File: src/rtl/sle_bank_seq.sv
// Command sequencer for a bank of flop-mode SLE registers sharing EN/SLn/SD/ALn/ADn/LAT.
// Commands queue in a small FIFO; each runs a settle phase, a strobe phase and a one-cycle DONE.
module sle_bank_seq #(
   parameter int AW        = 1,
   parameter int SETUP_CYC = 1,
   parameter bit INIT_VAL  = 1'b0
) (
   input  logic       CLK,
   input  logic       RST,
   input  logic       CMD_VALID,
   output logic       CMD_READY,
   input  logic [1:0] CMD_OP,
   input  logic [3:0] CMD_ARG,
   output logic       SLE_EN,
   output logic       SLE_SLN,
   output logic       SLE_SD,
   output logic       SLE_ALN,
   output logic       SLE_ADN,
   output logic       SLE_LAT,
   output logic       BUSY,
   output logic       DONE,
   output logic [7:0] DONE_CNT
);
   localparam int         DEPTH      = 2 ** AW;
   localparam logic [AW:0] FULL_COUNT = (AW + 1)'(DEPTH);
   localparam logic [3:0] SETUP_LAST = 4'(SETUP_CYC - 1);
   localparam logic [1:0] OP_CLEAR   = 2'b01;
   localparam logic [1:0] OP_SET     = 2'b10;
   localparam logic [1:0] OP_HOLD    = 2'b11;

   typedef enum logic [1:0] {ST_IDLE, ST_SETUP, ST_STROBE, ST_DONE} state_t;

   logic [5:0]    fifo_mem [DEPTH];
   logic [AW-1:0] wr_ptr_q, wr_ptr_d, rd_ptr_q, rd_ptr_d;
   logic [AW:0]   count_q, count_d;
   state_t        state_q, state_d;
   logic [1:0]    op_q, op_d;
   logic [3:0]    arg_q, arg_d;
   logic [3:0]    cnt_q, cnt_d;
   logic          en_q, en_d, sln_q, sln_d, sd_q, sd_d, done_q, done_d;
   logic [7:0]    done_cnt_q, done_cnt_d;
   logic          push, pop;
   logic [5:0]    head;

   assign CMD_READY = ~RST & (count_q != FULL_COUNT);
   assign push      = CMD_VALID & CMD_READY;
   assign pop       = (state_q == ST_IDLE) && (count_q != '0);
   assign head      = fifo_mem[rd_ptr_q];

   always_comb begin
      wr_ptr_d = push ? wr_ptr_q + 1'b1 : wr_ptr_q;
      rd_ptr_d = pop  ? rd_ptr_q + 1'b1 : rd_ptr_q;
      count_d  = count_q;
      if (push && !pop) count_d = count_q + 1'b1;
      else if (!push && pop) count_d = count_q - 1'b1;
   end

   always_comb begin
      state_d    = state_q;
      op_d       = op_q;
      arg_d      = arg_q;
      cnt_d      = cnt_q;
      done_cnt_d = done_cnt_q;
      case (state_q)
         ST_IDLE: begin
            if (pop) begin
               op_d  = head[5:4];
               arg_d = head[3:0];
               if (SETUP_CYC > 0) begin
                  state_d = ST_SETUP;
                  cnt_d   = SETUP_LAST;
               end else begin
                  state_d = ST_STROBE;
                  cnt_d   = head[3:0];
               end
            end
         end
         ST_SETUP: begin
            if (cnt_q == '0) begin
               state_d = ST_STROBE;
               cnt_d   = arg_q;
            end else begin
               cnt_d = cnt_q - 1'b1;
            end
         end
         ST_STROBE: begin
            if (cnt_q == '0) state_d = ST_DONE;
            else cnt_d = cnt_q - 1'b1;
         end
         ST_DONE: begin
            state_d    = ST_IDLE;
            done_cnt_d = done_cnt_q + 1'b1;
         end
      endcase

      // Outputs are registered from the next state so the SLE pins never glitch.
      en_d   = (state_d == ST_STROBE) && (op_d != OP_HOLD);
      sln_d  = 1'b1;
      sd_d   = 1'b0;
      done_d = (state_d == ST_DONE);
      if (state_d == ST_SETUP || state_d == ST_STROBE) begin
         case (op_d)
            OP_CLEAR: sln_d = 1'b0;
            OP_SET: begin
               sln_d = 1'b0;
               sd_d  = 1'b1;
            end
            default: ;
         endcase
      end
   end

   always_ff @(posedge CLK) begin
      if (push) fifo_mem[wr_ptr_q] <= {CMD_OP, CMD_ARG};
   end

   always_ff @(posedge CLK) begin
      if (RST) begin
         wr_ptr_q   <= '0;
         rd_ptr_q   <= '0;
         count_q    <= '0;
         state_q    <= ST_IDLE;
         op_q       <= '0;
         arg_q      <= '0;
         cnt_q      <= '0;
         en_q       <= 1'b0;
         sln_q      <= 1'b1;
         sd_q       <= 1'b0;
         done_q     <= 1'b0;
         done_cnt_q <= '0;
      end else begin
         wr_ptr_q   <= wr_ptr_d;
         rd_ptr_q   <= rd_ptr_d;
         count_q    <= count_d;
         state_q    <= state_d;
         op_q       <= op_d;
         arg_q      <= arg_d;
         cnt_q      <= cnt_d;
         en_q       <= en_d;
         sln_q      <= sln_d;
         sd_q       <= sd_d;
         done_q     <= done_d;
         done_cnt_q <= done_cnt_d;
      end
   end

   // Async-load is held active for the whole reset so the bank powers up at INIT_VAL.
   assign SLE_ALN  = ~RST;
   assign SLE_ADN  = ~INIT_VAL;
   assign SLE_LAT  = 1'b0;
   assign SLE_EN   = en_q;
   assign SLE_SLN  = sln_q;
   assign SLE_SD   = sd_q;
   assign DONE     = done_q;
   assign DONE_CNT = done_cnt_q;
   assign BUSY     = (state_q != ST_IDLE) || (count_q != '0);
endmodule

File: config.mk
export PLATFORM = asap7
export DESIGN_NAME = sle_bank_seq
export DESIGN_NICKNAME = d
export VERILOG_FILES = /design/src/rtl/sle_bank_seq.sv
export SDC_FILE = /design/constraint.sdc
export NUM_CORES = 1
export LEC_CHECK = 0
export ABC_CLOCK_PERIOD_IN_PS = 450
export BUFFER_PORTS_ARGS = -buffer_cell BUFx2_ASAP7_75t_R
export CORE_MARGIN = 2.5
export CORE_UTILIZATION = 34
export CORNER = TC
export DETAILED_ROUTE_END_ITERATION = 6
export PLACE_DENSITY = 0.53
export SYNTH_ARGS = -nofsm -noshare
export SYNTH_HDL_FRONTEND = slang
export SYNTH_SLANG_ARGS = --single-unit
File: constraint.sdc
# times in ps, capacitances in fF
create_clock -name CLK -period 450 [get_ports CLK]
set_input_delay 22.5 -clock CLK [delete_from_list [all_inputs] [get_ports CLK]]
set_output_delay 22.5 -clock CLK [all_outputs]
set_load 1 [all_outputs]
# Word level (Yosys, flattened, before mapping)
# Memories as Yosys holds them, arrays and structs flattened. A register that Yosys moved wholly into a read port is not among the register bits.
# Index checks and enable logic that the tools add are counted.
[word_totals] ff_bits=28 latch_bits=0 ram_bits=12 rom_bits=0 inputBits=9 output_inout_bits=17 elab_cells=71 mem_count=1
[mem_list] name="fifo_mem" words=2 width=6 read_ports=1 rd_ports_with_merged_regs=1 write_ports=1 line="33" source="logic [5:0] fifo_mem [DEPTH];"
[op_classes] add_sub_neg=6 n_mul=0 div=0 magnitude_cmp=0 n_eq_ne=12 n_shift=0 mux=18 bitwise_logic=4 reduce_logical=18
[ops] operator="2-to-1 mux 2 bit" n=7
[ops] operator="2-to-1 mux 4 bit" n=3
[ops] operator="case mux 4 bit (3 select lines)" n=1
[ops] operator="== test 2 bit, second input constant" n=5
[ops] operator="adder 8 x 1 -> 8 bit, second input constant" n=1
[ops] operator="!= test 2 bit, second input constant" n=4
[ops] operator="case mux 2 bit (4 select lines)" n=1
[ops] operator="== test 2 x 1 -> 1 bit, second input constant" n=3
[ops] operator="2-to-1 mux 1 bit" n=6
[ops] operator="nonzero test 2 bit" n=3
[ops] operator="logical AND 1 bit" n=4
[ops] operator="logical NOT 4 bit" n=1
[ops] operator="OR reduction 2 bit" n=2
[ops] operator="subtractor 4 x 1 -> 4 bit, second input constant" n=1
[ops] operator="AND reduction 3 bit" n=1
[ops] operator="nonzero test 3 bit" n=1
[ops] operator="adder 1 bit, second input constant" n=2
[ops] operator="adder 2 x 1 -> 2 bit, second input constant" n=1
[ops] operator="AND 1 bit" n=2
[ops] operator="logical NOT 1 bit" n=2
[ops] operator="logical NOT 2 bit" n=1
[ops] operator="logical OR 1 bit" n=2
[ops] operator="NOT 1 bit" n=2
[ops] operator="AND reduction 2 bit" n=1
[ops] operator="subtractor 2 x 1 -> 2 bit, second input constant" n=1

# Logic depth before layout (Yosys ltp)
# Gate-level depths: netlist of the first run.
[depth] ltp_word=8 depth_mapped=6 mapped_depth_nobuf=5

# Worst setup path after synthesis of the first run
# Ideal clock, no wire load.
[synth_timing] path_kind="flip-flop to flip-flop" startpoint="register state_q[0]" endpoint="register done_cnt_q[7], in the netlist DONE_CNT[7]" setup_ps=15.0 arrival_time_ps=243.4 t_required_ps=435.0 path_slack_ps=191.6 path_stages_with_launch=7 path_buffers=1 period_less_slack_ps=258.4 cell_sequence="DFFHQNx1 -> BUFx6f -> OR4x1 -> OR4x1 -> OR3x1 -> XNOR2x1 -> AND2x4"
[synth_between] elab_chain_len=1
[synth_lines] element="start, declared" line="36" source="state_t state_q, state_d;"
[synth_lines] element="start signal, assigned" line="135" source="state_q <= state_d;"
[synth_lines] element="== test 2 bit" line="64" source="case (state_q)"
[synth_lines] element="end signal, assigned" line="143" source="done_cnt_q <= done_cnt_d;"
[synth_lines] element="end, declared" line="41" source="logic [7:0] done_cnt_q, done_cnt_d;"
# No other way between the ends.
# A chain may end at the register's enable or synchronous reset.

# Final worst setup path of the first run
# Same ends and word-level chain as after synthesis.

==> results of run 1 <==
how the worst max path moves through the flow:
stage	slack, ps	cells after the start	end	startpoint
after floorplan	192	6	DONE_CNT[7]	state_q[0]
after global placement	178	5	DONE_CNT[7]	state_q[0]
after detailed placement	172	5	DONE_CNT[7]	state_q[0]
after CTS	170	5	DONE_CNT[7]	state_q[0]
after global routing	165	5	DONE_CNT[7]	state_q[0]
final	170	5	DONE_CNT[7]	state_q[0]
synth_stat cells:
cell type   n  area (µm²)
OR2x2       8       0.700
NAND2x1    31        2.71
AO32x1      1       0.117
OR3x1       7       0.612
TIELOx1     1      0.0437
OA211x2    10        1.17
OA21x2     16        1.63
AO33x2      1       0.146
BUFx3       1      0.0875
OR4x1       2       0.204
OAI21x1     1       0.117
INVx1      25        1.09
AND3x1     14        1.22
XOR2x2      1       0.160
TIEHIx1     1      0.0437
AND2x2     10       0.875
XNOR2x1     1       0.175
AND2x4      1       0.146
BUFx2       7       0.510
AOI211x1    5       0.875
AO221x1     1       0.146
NOR2x1      5       0.437
AND4x1      1       0.102
BUFx6f      1       0.146
AOI21x1     1       0.117
DFFHQNx1   41        12.0
XNOR2x2     3       0.481
AO21x1     10       0.875
cell type report:
class	instances	area, µm²	share of cell area
Clock buffer	7	0.554	0.0177
Timing Repair Buffer	37	2.71	0.0865
Multi-Input combinational cell	130	13.0	0.415
Clock inverter	1	0.0729	0.00232
Inverter	25	1.09	0.0349
Tie cell	2	0.0875	0.00279
Sequential cell	41	12.0	0.381
Tap cell	64	1.87	0.0595
repair_timing:
item                                    4_1_cts  5_1_grt
hold buffers                                  8        5
setup buffers                                 0        0
hold endpoints to repair                     21       10
endpoints found under the setup margin        0        0
resized for setup                             0        0
flip-flops by register name (all words and copies together) (netlist names), 2 cells and up, named ones only:
| name | flops |
|---|---|
| fifo_mem | 12 |
| cnt_q | 4 |
| state_q | 2 |
| arg_q | 4 |
| op_q | 2 |
| count_q | 2 |
| DONE_CNT | 8 |
metrics by stage:
| stage | total power (W) | cell area (µm²) |
|---|---|---|
| after global placement | 0.000369 | 29.8 |
| after detailed placement | 0.000369 | 29.8 |
| after floorplan | 0.000347 | 26.9 |
| after CTS | 0.000421 | 31.0 |
| final | 0.000417 | 31.4 |
| after global routing | 0.000436 | 31.4 |
routing by layer:
layer	track usage	routed length, µm	up-vias
M1	-	-	745
M2	0.0699	210	908
M3	0.0565	212	67
M4	0.0148	34	19
M5	0.00787	12	0
M6	0	0	0
M7	0	0	-
cell families after synthesis:
| logic type | Yosys count | share of synthesized area |
|---|---|---|
| and+or+nand+nor | 79 | 0.261 |
| DFF | 41 | 0.444 |
| buffers and inverters | 34 | 0.0683 |
| AOI/OAI and AO/OA | 46 | 0.193 |
| xor gates and xnor gates | 5 | 0.0304 |
| other | 2 | 0.00325 |
report_power, final:
group          internal (W)  switching, W   total, W
clock             0.0000185     0.0000349  0.0000534
sequential         0.000157     0.0000225   0.000180
combinational     0.0000959     0.0000882   0.000184
total              0.000272      0.000146   0.000417
critical path: stages (launching register included):
cell and delay [ps]:
DFFHQNx1 82, OR4x1 59, OR4x1 53, OR3x1 40, XNOR2x1 17, AND2x4 21
cell usage in the layout (no fill, tap or decap), types with 2 or more instances in the layout:
cell      count
XNOR2x2       3
AND3x1       14
BUFx2        42
NOR2x1        5
INVx1        25
OA211x2      10
AO21x1       10
OA21x2       16
DFFHQNx1     41
OR2x2         8
OR4x1         2
OR3x1         7
AND2x2       10
AOI211x1      5
NAND2x1      31
==> impl_metrics.yaml, run 1 <==
critical_path:
  rr_endpoint: "DONE_CNT[7]"
  setup.worst_path.end_class: "register"
  reg2reg_slack_ps: 170
  rr_worst_depth: 5
  critPathKind: "reg -> reg"
  worstPathArrival_ps: 326
  worstSetupStartpointType: "register"
  worst_ep_required_time_ps: 497
  worstPathMaxFanout: 8
  reg2reg_from: "state_q[0]"
layout:
  drive_above_1_share: 0.391
  n_antenna_cell: 0
  syn_to_final_growth_pct: 16.6
  final_cells: 307
  nNetsFinal: 251
  fin_util: 0.410
  filler_cell_count: 409
job:
  drv_cap: 0
drt:
  vias: 1739
  drt-total-wl_um: 469
  wl_per_cell_um: 1.53
  drc: 0
  antenna_left: 0
  first_pass_iters: 3
  via_per_inst: 5.66
  dr.first_iter.drc_count: 29
sta:
  worst_pin_slew_ps: 116
  rsz0062_at_grt: "false"
  hold_violations: 0
  fin_crit_ps: 280
  fin_skew_ps: 5.50
  setup_viol: 0
  max_freq_ghz: 3.58
  tns_ps: 0
  setup_slack_ps: 170
  fin_hold_ws_ps: 5.50
  drv_slew: 0
  slew-limit-headroom: 0.639
  finalCritPeriodShare: 0.621
clock_tree:
  cts_tree: "built"
  cts_made_buffers: 5
  clockBufferDepth: 2
  h-tree-depth: 2
  path_clk_slew_ps: 38
  cts_root_buf: "BUFx2"
  worstSkewPairLatency_ps: 53
  clock-sinks: 41
placement:
  dp_hpwl_um: 359
  post-place-ws_ps: 172
  place_inst: 286
  io_buffers: 23
  routabilityCongestion: 0.528
grt:
  grt_pass1_wl_um: 779
  grt_pass1_vias: 1619
  grt_max_degree: 20
  grt_usage: 0.0306
  overflow: 0
hold_path:
  hold_end: "fifo_mem[0][5]"
  worstHoldStart: "CMD_OP[1]"
  hold_path_class: "in -> reg"
  hold_depth: 3
logic_synthesis:
  yosys_warnings: 1
  ys_seq_elements: 41
  syn_avg_cell_area_um2: 0.130
  syn-num-nets: 216
  ys_seq_area_frac: 0.444
  synthCells: 207
  syn-cell-area_um2: 26.9
  yosysUniqueCellTypes: 28
die:
  floorplan.initialDensity: 0.352
  num_rows: 32
  die_area_um2: 193
  core_um2: 76.5
  num_io_pins: 26
  die_width_um: 13.9
  die_h_um: 13.9
power:
  ir_drop_uv: 2840
  p_leak_nw: 26.7
  power_density_nw_per_um2: 13300
run_status:
  status: "complete, no violations"
(Power assumes the default switching activity.)
==> run 2: changes to the inputs <==
- ABC_CLOCK_PERIOD_IN_PS: 450 -> 250
- PLACE_DENSITY: 0.53 -> 0.55
- clock period: 450 -> 250 ps (I/O delays scaled with it)
==> run 2 against run 1 <==
  * First-iteration DRC count up 38%
  * Final area rose by 5.4%
  * Critical path type unchanged
  * Non-clock buffer count rose by 15
  * Largest power group unchanged
  * Sequential power is 74% higher
  * Die area unchanged
==> impl_metrics.yaml, run 2 (same netlist as run 1, synthesis figures left out) <==
clock_tree:
  cts_made_buffers: 5
  cts_root_buf: "BUFx2"
  clock-sinks: 41
  clockBufferDepth: 2
  path_clk_slew_ps: 45
  worstSkewPairLatency_ps: 56
  cts_tree: "built"
  h-tree-depth: 2
sta:
  setup_viol: 0
  drv_slew: 0
  rsz0062_at_grt: "false"
  tns_ps: 0
  fin_crit_ps: 242
  hold_violations: 0
  max_freq_ghz: 4.14
  slew-limit-headroom: 0.834
  worst_pin_slew_ps: 53.1
  finalCritPeriodShare: 0.967
  fin_skew_ps: 6.55
  fin_hold_ws_ps: 4.93
hold_path:
  worstHoldStart: "RST"
  hold_path_class: "in -> reg"
  hold_end: "arg_q[2]"
  hold_depth: 4
layout:
  filler_cell_count: 398
  nNetsFinal: 266
  largest_register_ffs: 12
  multi_input_area_um2: 13.1
  regMostFlops: "fifo_mem"
  drive_above_1_share: 0.430
  final_common_cell: "BUFx2"
  seqCellArea_um2: 12.0
  n_antenna_cell: 0
  syn_to_final_growth_pct: 22.9
  mostFrequentLayoutCells: "BUFx2 (42), DFFHQNx1 (41), NAND2x1 (30)"
drt:
  antenna_left: 0
  wl_per_cell_um: 1.45
  drt-total-wl_um: 467
  first_pass_iters: 2
  highest_layer: "M5"
  wl_m2_um: 201
  drc: 0
  dr.first_iter.drc_count: 40
  wl_m3_um: 218
  via_per_inst: 5.44
  vias: 1752
  wl_m4_um: 30
grt:
  grt_usage: 0.0315
  grt_pass1_wl_um: 806
  grt_pass1_vias: 1718
  overflow: 0
  grt_max_degree: 20
die:
  num_io_pins: 26
  die_h_um: 13.9
  die_area_um2: 193
  core_um2: 76.5
  die_width_um: 13.9
  floorplan.initialDensity: 0.352
  num_rows: 32
job:
  drv_cap: 0
power:
  p_leak_nw: 29.9
  power_density_nw_per_um2: 24700
  ir_drop_uv: 5250
critical_path:
  critPathKind: "reg -> reg"
  worstPathMaxFanout: 7
  cpMostUsedCell: "AND2x2"
  reg2reg_from: "state_q[0]"
  reg2reg_slack_ps: 8
  cp.buffers_inverters: 1
  rr_endpoint: "count_q[0]"
  crit_path_max_incr_delay_ps: 63
  cp_slowest_cell: "DFFHQNx1"
  crit_chain: "BUFx3 -> AND2x2 -> AND2x2 -> XNOR2x2 -> XNOR2x2 -> AND2x2"
  worstSetupStartpointType: "register"
  worst_ep_required_time_ps: 294
  worstPathArrival_ps: 285
  cp_top_family: "simple AND/OR/NAND/NOR gates"
  rr_worst_depth: 6
  setup.worst_path.end_class: "register"
  startpoint: "state_q[0]"
placement:
  routabilityCongestion: 0.517
  dp_hpwl_um: 360
  io_buffers: 23
run_status:
  status: "complete, no violations"
## run 2: changes by cell type in the layout (fill, tap and decap cells not counted)
| cell | change |
|---|---|
| BUFx4f | -1 |
| INVx5 | +1 |
| NAND2x1 | -1 |
| BUFx3 | +14 |
| NAND2x2 | +1 |
| BUFx24 | +1 |
## run 2: where the power goes
group	switching [W]	internal [W]
registers	0.0000313	0.000283
logic	0.000173	0.000195
clock network	0.0000712	0.0000643
total	0.000276	0.000542
## run 2: timing repair
action,CTS,global route
hold buffers,14,0
endpoints found under the setup margin,0,1
hold endpoints to repair,22,0
setup buffers,0,1
gates resized for setup,0,1
## run 2: stage by stage
| stage | setup WS (ps) | cell area, µm² | utilization | total power, W | std cells |
|---|---|---|---|---|---|
| 2_1_floorplan | -6.00 | 26.9 | - | 0.000625 | 207 |
| 3_3_place_gp | 14.1 | 30.9 | 0.404 | 0.000686 | 299 |
| 3_5_place_dp | 12.1 | 30.9 | 0.404 | 0.000687 | 299 |
| 4_1_cts | 8.97 | 32.9 | 0.430 | 0.000820 | 321 |
| 5_1_grt | 1.30 | 33.1 | 0.432 | 0.000855 | 322 |
| 6_report | 8.19 | 33.1 | 0.432 | 0.000818 | 322 |
## run 2: how the worst max path moves through the flow
stage                  end  cells past startpoint
5_1_grt        DONE_CNT[7]                      5
6_report        count_q[0]                      6
3_3_place_gp   DONE_CNT[7]                      5
2_1_floorplan  DONE_CNT[7]                      6
3_5_place_dp   DONE_CNT[7]                      5
4_1_cts               BUSY                      5
## run 2: tightest hold or removal path, delay by kind of cell
kind            cells  cell delay (ps)
buf+inv             3               55
compound gates      1               13
## run 2: area by class of cell
| class | count | area share |
|---|---|---|
| Clock buffer | 6 | 0.0243 |
| Clock inverter | 2 | 0.00529 |
| Inverter | 25 | 0.0331 |
| Multi-Input combinational cell | 130 | 0.396 |
| Sequential cell | 41 | 0.362 |
| Tap cell | 64 | 0.0564 |
| Tie cell | 2 | 0.00265 |
| Timing Repair Buffer | 52 | 0.121 |
## run 2: layer usage
metal	global-route usage	vias up
M1	-	775
M2	0.0681	904
M3	0.0600	50
M4	0.0159	23
M5	0.00974	0
M6	0	0
M7	0	-
==> run 3: changes to the inputs <==
- ABC_AREA: default -> 1
==> run 3 against run 2 <==
  * Synthesized cell count grew 12%
  * Register-to-register slack is essentially flat
  * Clock-buffer cell count grew 2
  * Synthesized area grew 11%
  * Fmax grew 0.22%
  * Die area grew 7.3%
  * Critical path type unchanged
  * Critical endpoint is now SLE_SLN
==> impl_metrics.yaml, run 3 <==
run_status:
  status: "complete, no violations"
logic_synthesis:
  syn_avg_cell_area_um2: 0.130
  yosys_warnings: 1
  ys.flop_type: "DFFHQNx1"
  synthCells: 231
  synth_top_area_share: 0.399
  synthArstFlopShare: 0
  ys_seq_elements: 41
  yosysUniqueCellTypes: 35
  syn-num-nets: 240
  yosys-top-cells-count: "DFFHQNx1 (41), INVx1 (29), NOR2x1 (25)"
  synth.most_common_cell: "DFFHQNx1"
  synthTopCellsByArea: "DFFHQNx1 (40%), NOR2x1 (7.3%), AO21x1 (6.1%)"
  ys_seq_area_frac: 0.399
  synth_area_leader_cell: "DFFHQNx1"
  syn-cell-area_um2: 30.0
drt:
  drt-total-wl_um: 513
  via_per_inst: 5.39
  wl_per_cell_um: 1.46
  dr.first_iter.drc_count: 70
  first_pass_iters: 4
  antenna_left: 0
  vias: 1891
  drc: 0
die:
  floorplan.initialDensity: 0.350
  die_h_um: 14.4
  die_width_um: 14.4
  num_rows: 34
  num_io_pins: 26
  core_um2: 85.8
  die_area_um2: 207
clock_tree:
  worstSkewPairLatency_ps: 55
  cts_tree: "built"
  cts_made_buffers: 5
  path_clk_slew_ps: 39
  h-tree-depth: 2
  cts_root_buf: "BUFx2"
  clockBufferDepth: 2
  clock-sinks: 41
sta:
  tns_ps: 0
  worst_pin_slew_ps: 72.3
  fin_crit_ps: 241
  fin_skew_ps: 5.20
  hold_violations: 0
  slew-limit-headroom: 0.774
  rsz0062_at_grt: "true"
  finalCritPeriodShare: 0.965
  max_freq_ghz: 4.14
  setup_viol: 0
  drv_slew: 0
critical_path:
  critPathKind: "reg -> reg"
  startpoint: "count_q[0]"
  worstSetupEndpoint: "SLE_SLN"
  reg2reg_slack_ps: 9
  cpMostUsedCell: "NAND2x1"
  worstPathArrival_ps: 284
  cp.buffers_inverters: 2
  crit_path_max_incr_delay_ps: 66
  crit_chain: "AND2x2 -> NOR2x2 -> BUFx6f -> INVx6 -> NAND2x1 -> OAI21x1 -> XNOR2x1 -> NAND2x1"
  rr_endpoint: "SLE_SLN"
  rr_worst_depth: 8
  worst_ep_required_time_ps: 293
  crit_cells: 8
  cp_slowest_cell: "DFFHQNx1"
  reg2reg_from: "count_q[0]"
  cp_top_family: "simple AND/OR/NAND/NOR gates"
  setup.worst_path.end_class: "register"
  worstSetupStartpointType: "register"
  worstPathMaxFanout: 5
layout:
  nNetsFinal: 291
  final_common_cell: "BUFx2"
  mostFrequentLayoutCells: "BUFx2 (45), DFFHQNx1 (39), INVx1 (28)"
  largest_register_ffs: 12
  stdcell_area_um2: 36.1
  syn_to_final_growth_pct: 20.2
  drive_above_1_share: 0.371
  n_antenna_cell: 0
  filler_cell_count: 432
  regMostFlops: "fifo_mem"
placement:
  io_buffers: 23
  postPlaceCellArea_um2: 33.6
  routabilityCongestion: 0.519
  dp_hpwl_um: 404
grt:
  grt_usage: 0.0308
  grt_pass1_vias: 1844
  grt_pass1_wl_um: 852
  grt_max_degree: 15
  overflow: 0
power:
  power_density_nw_per_um2: 25200
  ir_drop_uv: 4890
  p_leak_nw: 30.5
hold_path:
  hold_path_class: "in -> reg"
  worstHoldStart: "CMD_ARG[0]"
job:
  drv_cap: 0
run 3: changes by cell type in the layout (fill, tap and decap cells not counted), sizes merged, moves of 6 or more:
| cell | delta |
|---|---|
| NOR2 | +22 |
| AOI21 | +13 |
| AO21 | +11 |
| OA211 | -9 |
| INV | +8 |
| OAI21 | +8 |
| AND2 | -7 |
| NAND2 | -7 |
| OR3 | -7 |
| OR2 | -6 |
run 3: where the power goes:
group | internal (W) | switching [W] | total (W)
registers | 0.000302 | 0.0000406 | 0.000342
logic | 0.000203 | 0.000240 | 0.000443
clock network | 0.0000577 | 0.0000641 | 0.000122
total | 0.000562 | 0.000345 | 0.000907
run 3: area by class of cell:
type | instances | area (µm²) | area share
multi-input cells | 145 | 15.4 | 0.426
flip-flops and latches | 41 | 12.0 | 0.332
clock buffers | 8 | 0.846 | 0.0235
inverters | 35 | 1.71 | 0.0473
well taps | 68 | 1.98 | 0.0550
tie cells | 2 | 0.0875 | 0.00243
repair buffers | 52 | 4.10 | 0.114
run 3: what timing repair did:
action,CTS,global route
endpoints found under the hold margin,16,2
pin swaps,1,2
endpoints found under the setup margin,1,4
hold buffers,14,2
setup buffers,2,1
resized for setup,2,1
run 3: kinds of logic after synthesis:
logic type                count (synthesis)  synth area share
DFF                                      41             0.399
xor gates and xnor gates                  5            0.0277
and+or+nand+nor                          73             0.246
buffers and inverters                    43            0.0885
other                                     2           0.00292
AOI/OAI and AO/OA                        67             0.236
run 3: worst min-delay path by stage:
stage | slack, ps | cells past startpoint | end
after floorplan | 19 | 2 | fifo_mem[1][5]
after global placement | 39 | 3 | fifo_mem[1][5]
after detailed placement | 39 | 3 | fifo_mem[1][5]
after CTS | 0.5 | 4 | fifo_mem[0][3]
after global routing | 0.03 | 4 | fifo_mem[0][1]
final | 3 | 4 | fifo_mem[0][0]
run 3: worst min-delay path: cells and delay by family:
family	cells	cell delay, ps
compound gates	1	17
buf+inv	2	33
simple gates	1	16
run 3: layer usage:
layer | vias up | wire, µm | track usage
M7 | - | 0 | 0
M6 | 0 | 0 | 0
M5 | 0 | 10 | 0.00804
M4 | 11 | 37 | 0.0145
M3 | 64 | 229 | 0.0566
M2 | 983 | 235 | 0.0708
M1 | 833 | - | -
run 3: metrics by stage:
step / setup slack (ps) / total power [W] / std cells / hold WS (ps) / utilization
6_report: 8.72 / 0.000907 / 351 / 2.94 / 0.420
5_1_grt: -1.79 / 0.000945 / 351 / 0.0260 / 0.420
4_1_cts: -1.53 / 0.000906 / 348 / 0.522 / 0.417
3_5_place_dp: 4.94 / 0.000779 / 324 / 39.2 / 0.392
3_3_place_gp: 8.84 / 0.000778 / 324 / 38.6 / 0.392
2_1_floorplan: 0.227 / 0.000730 / 231 / 18.6 / -
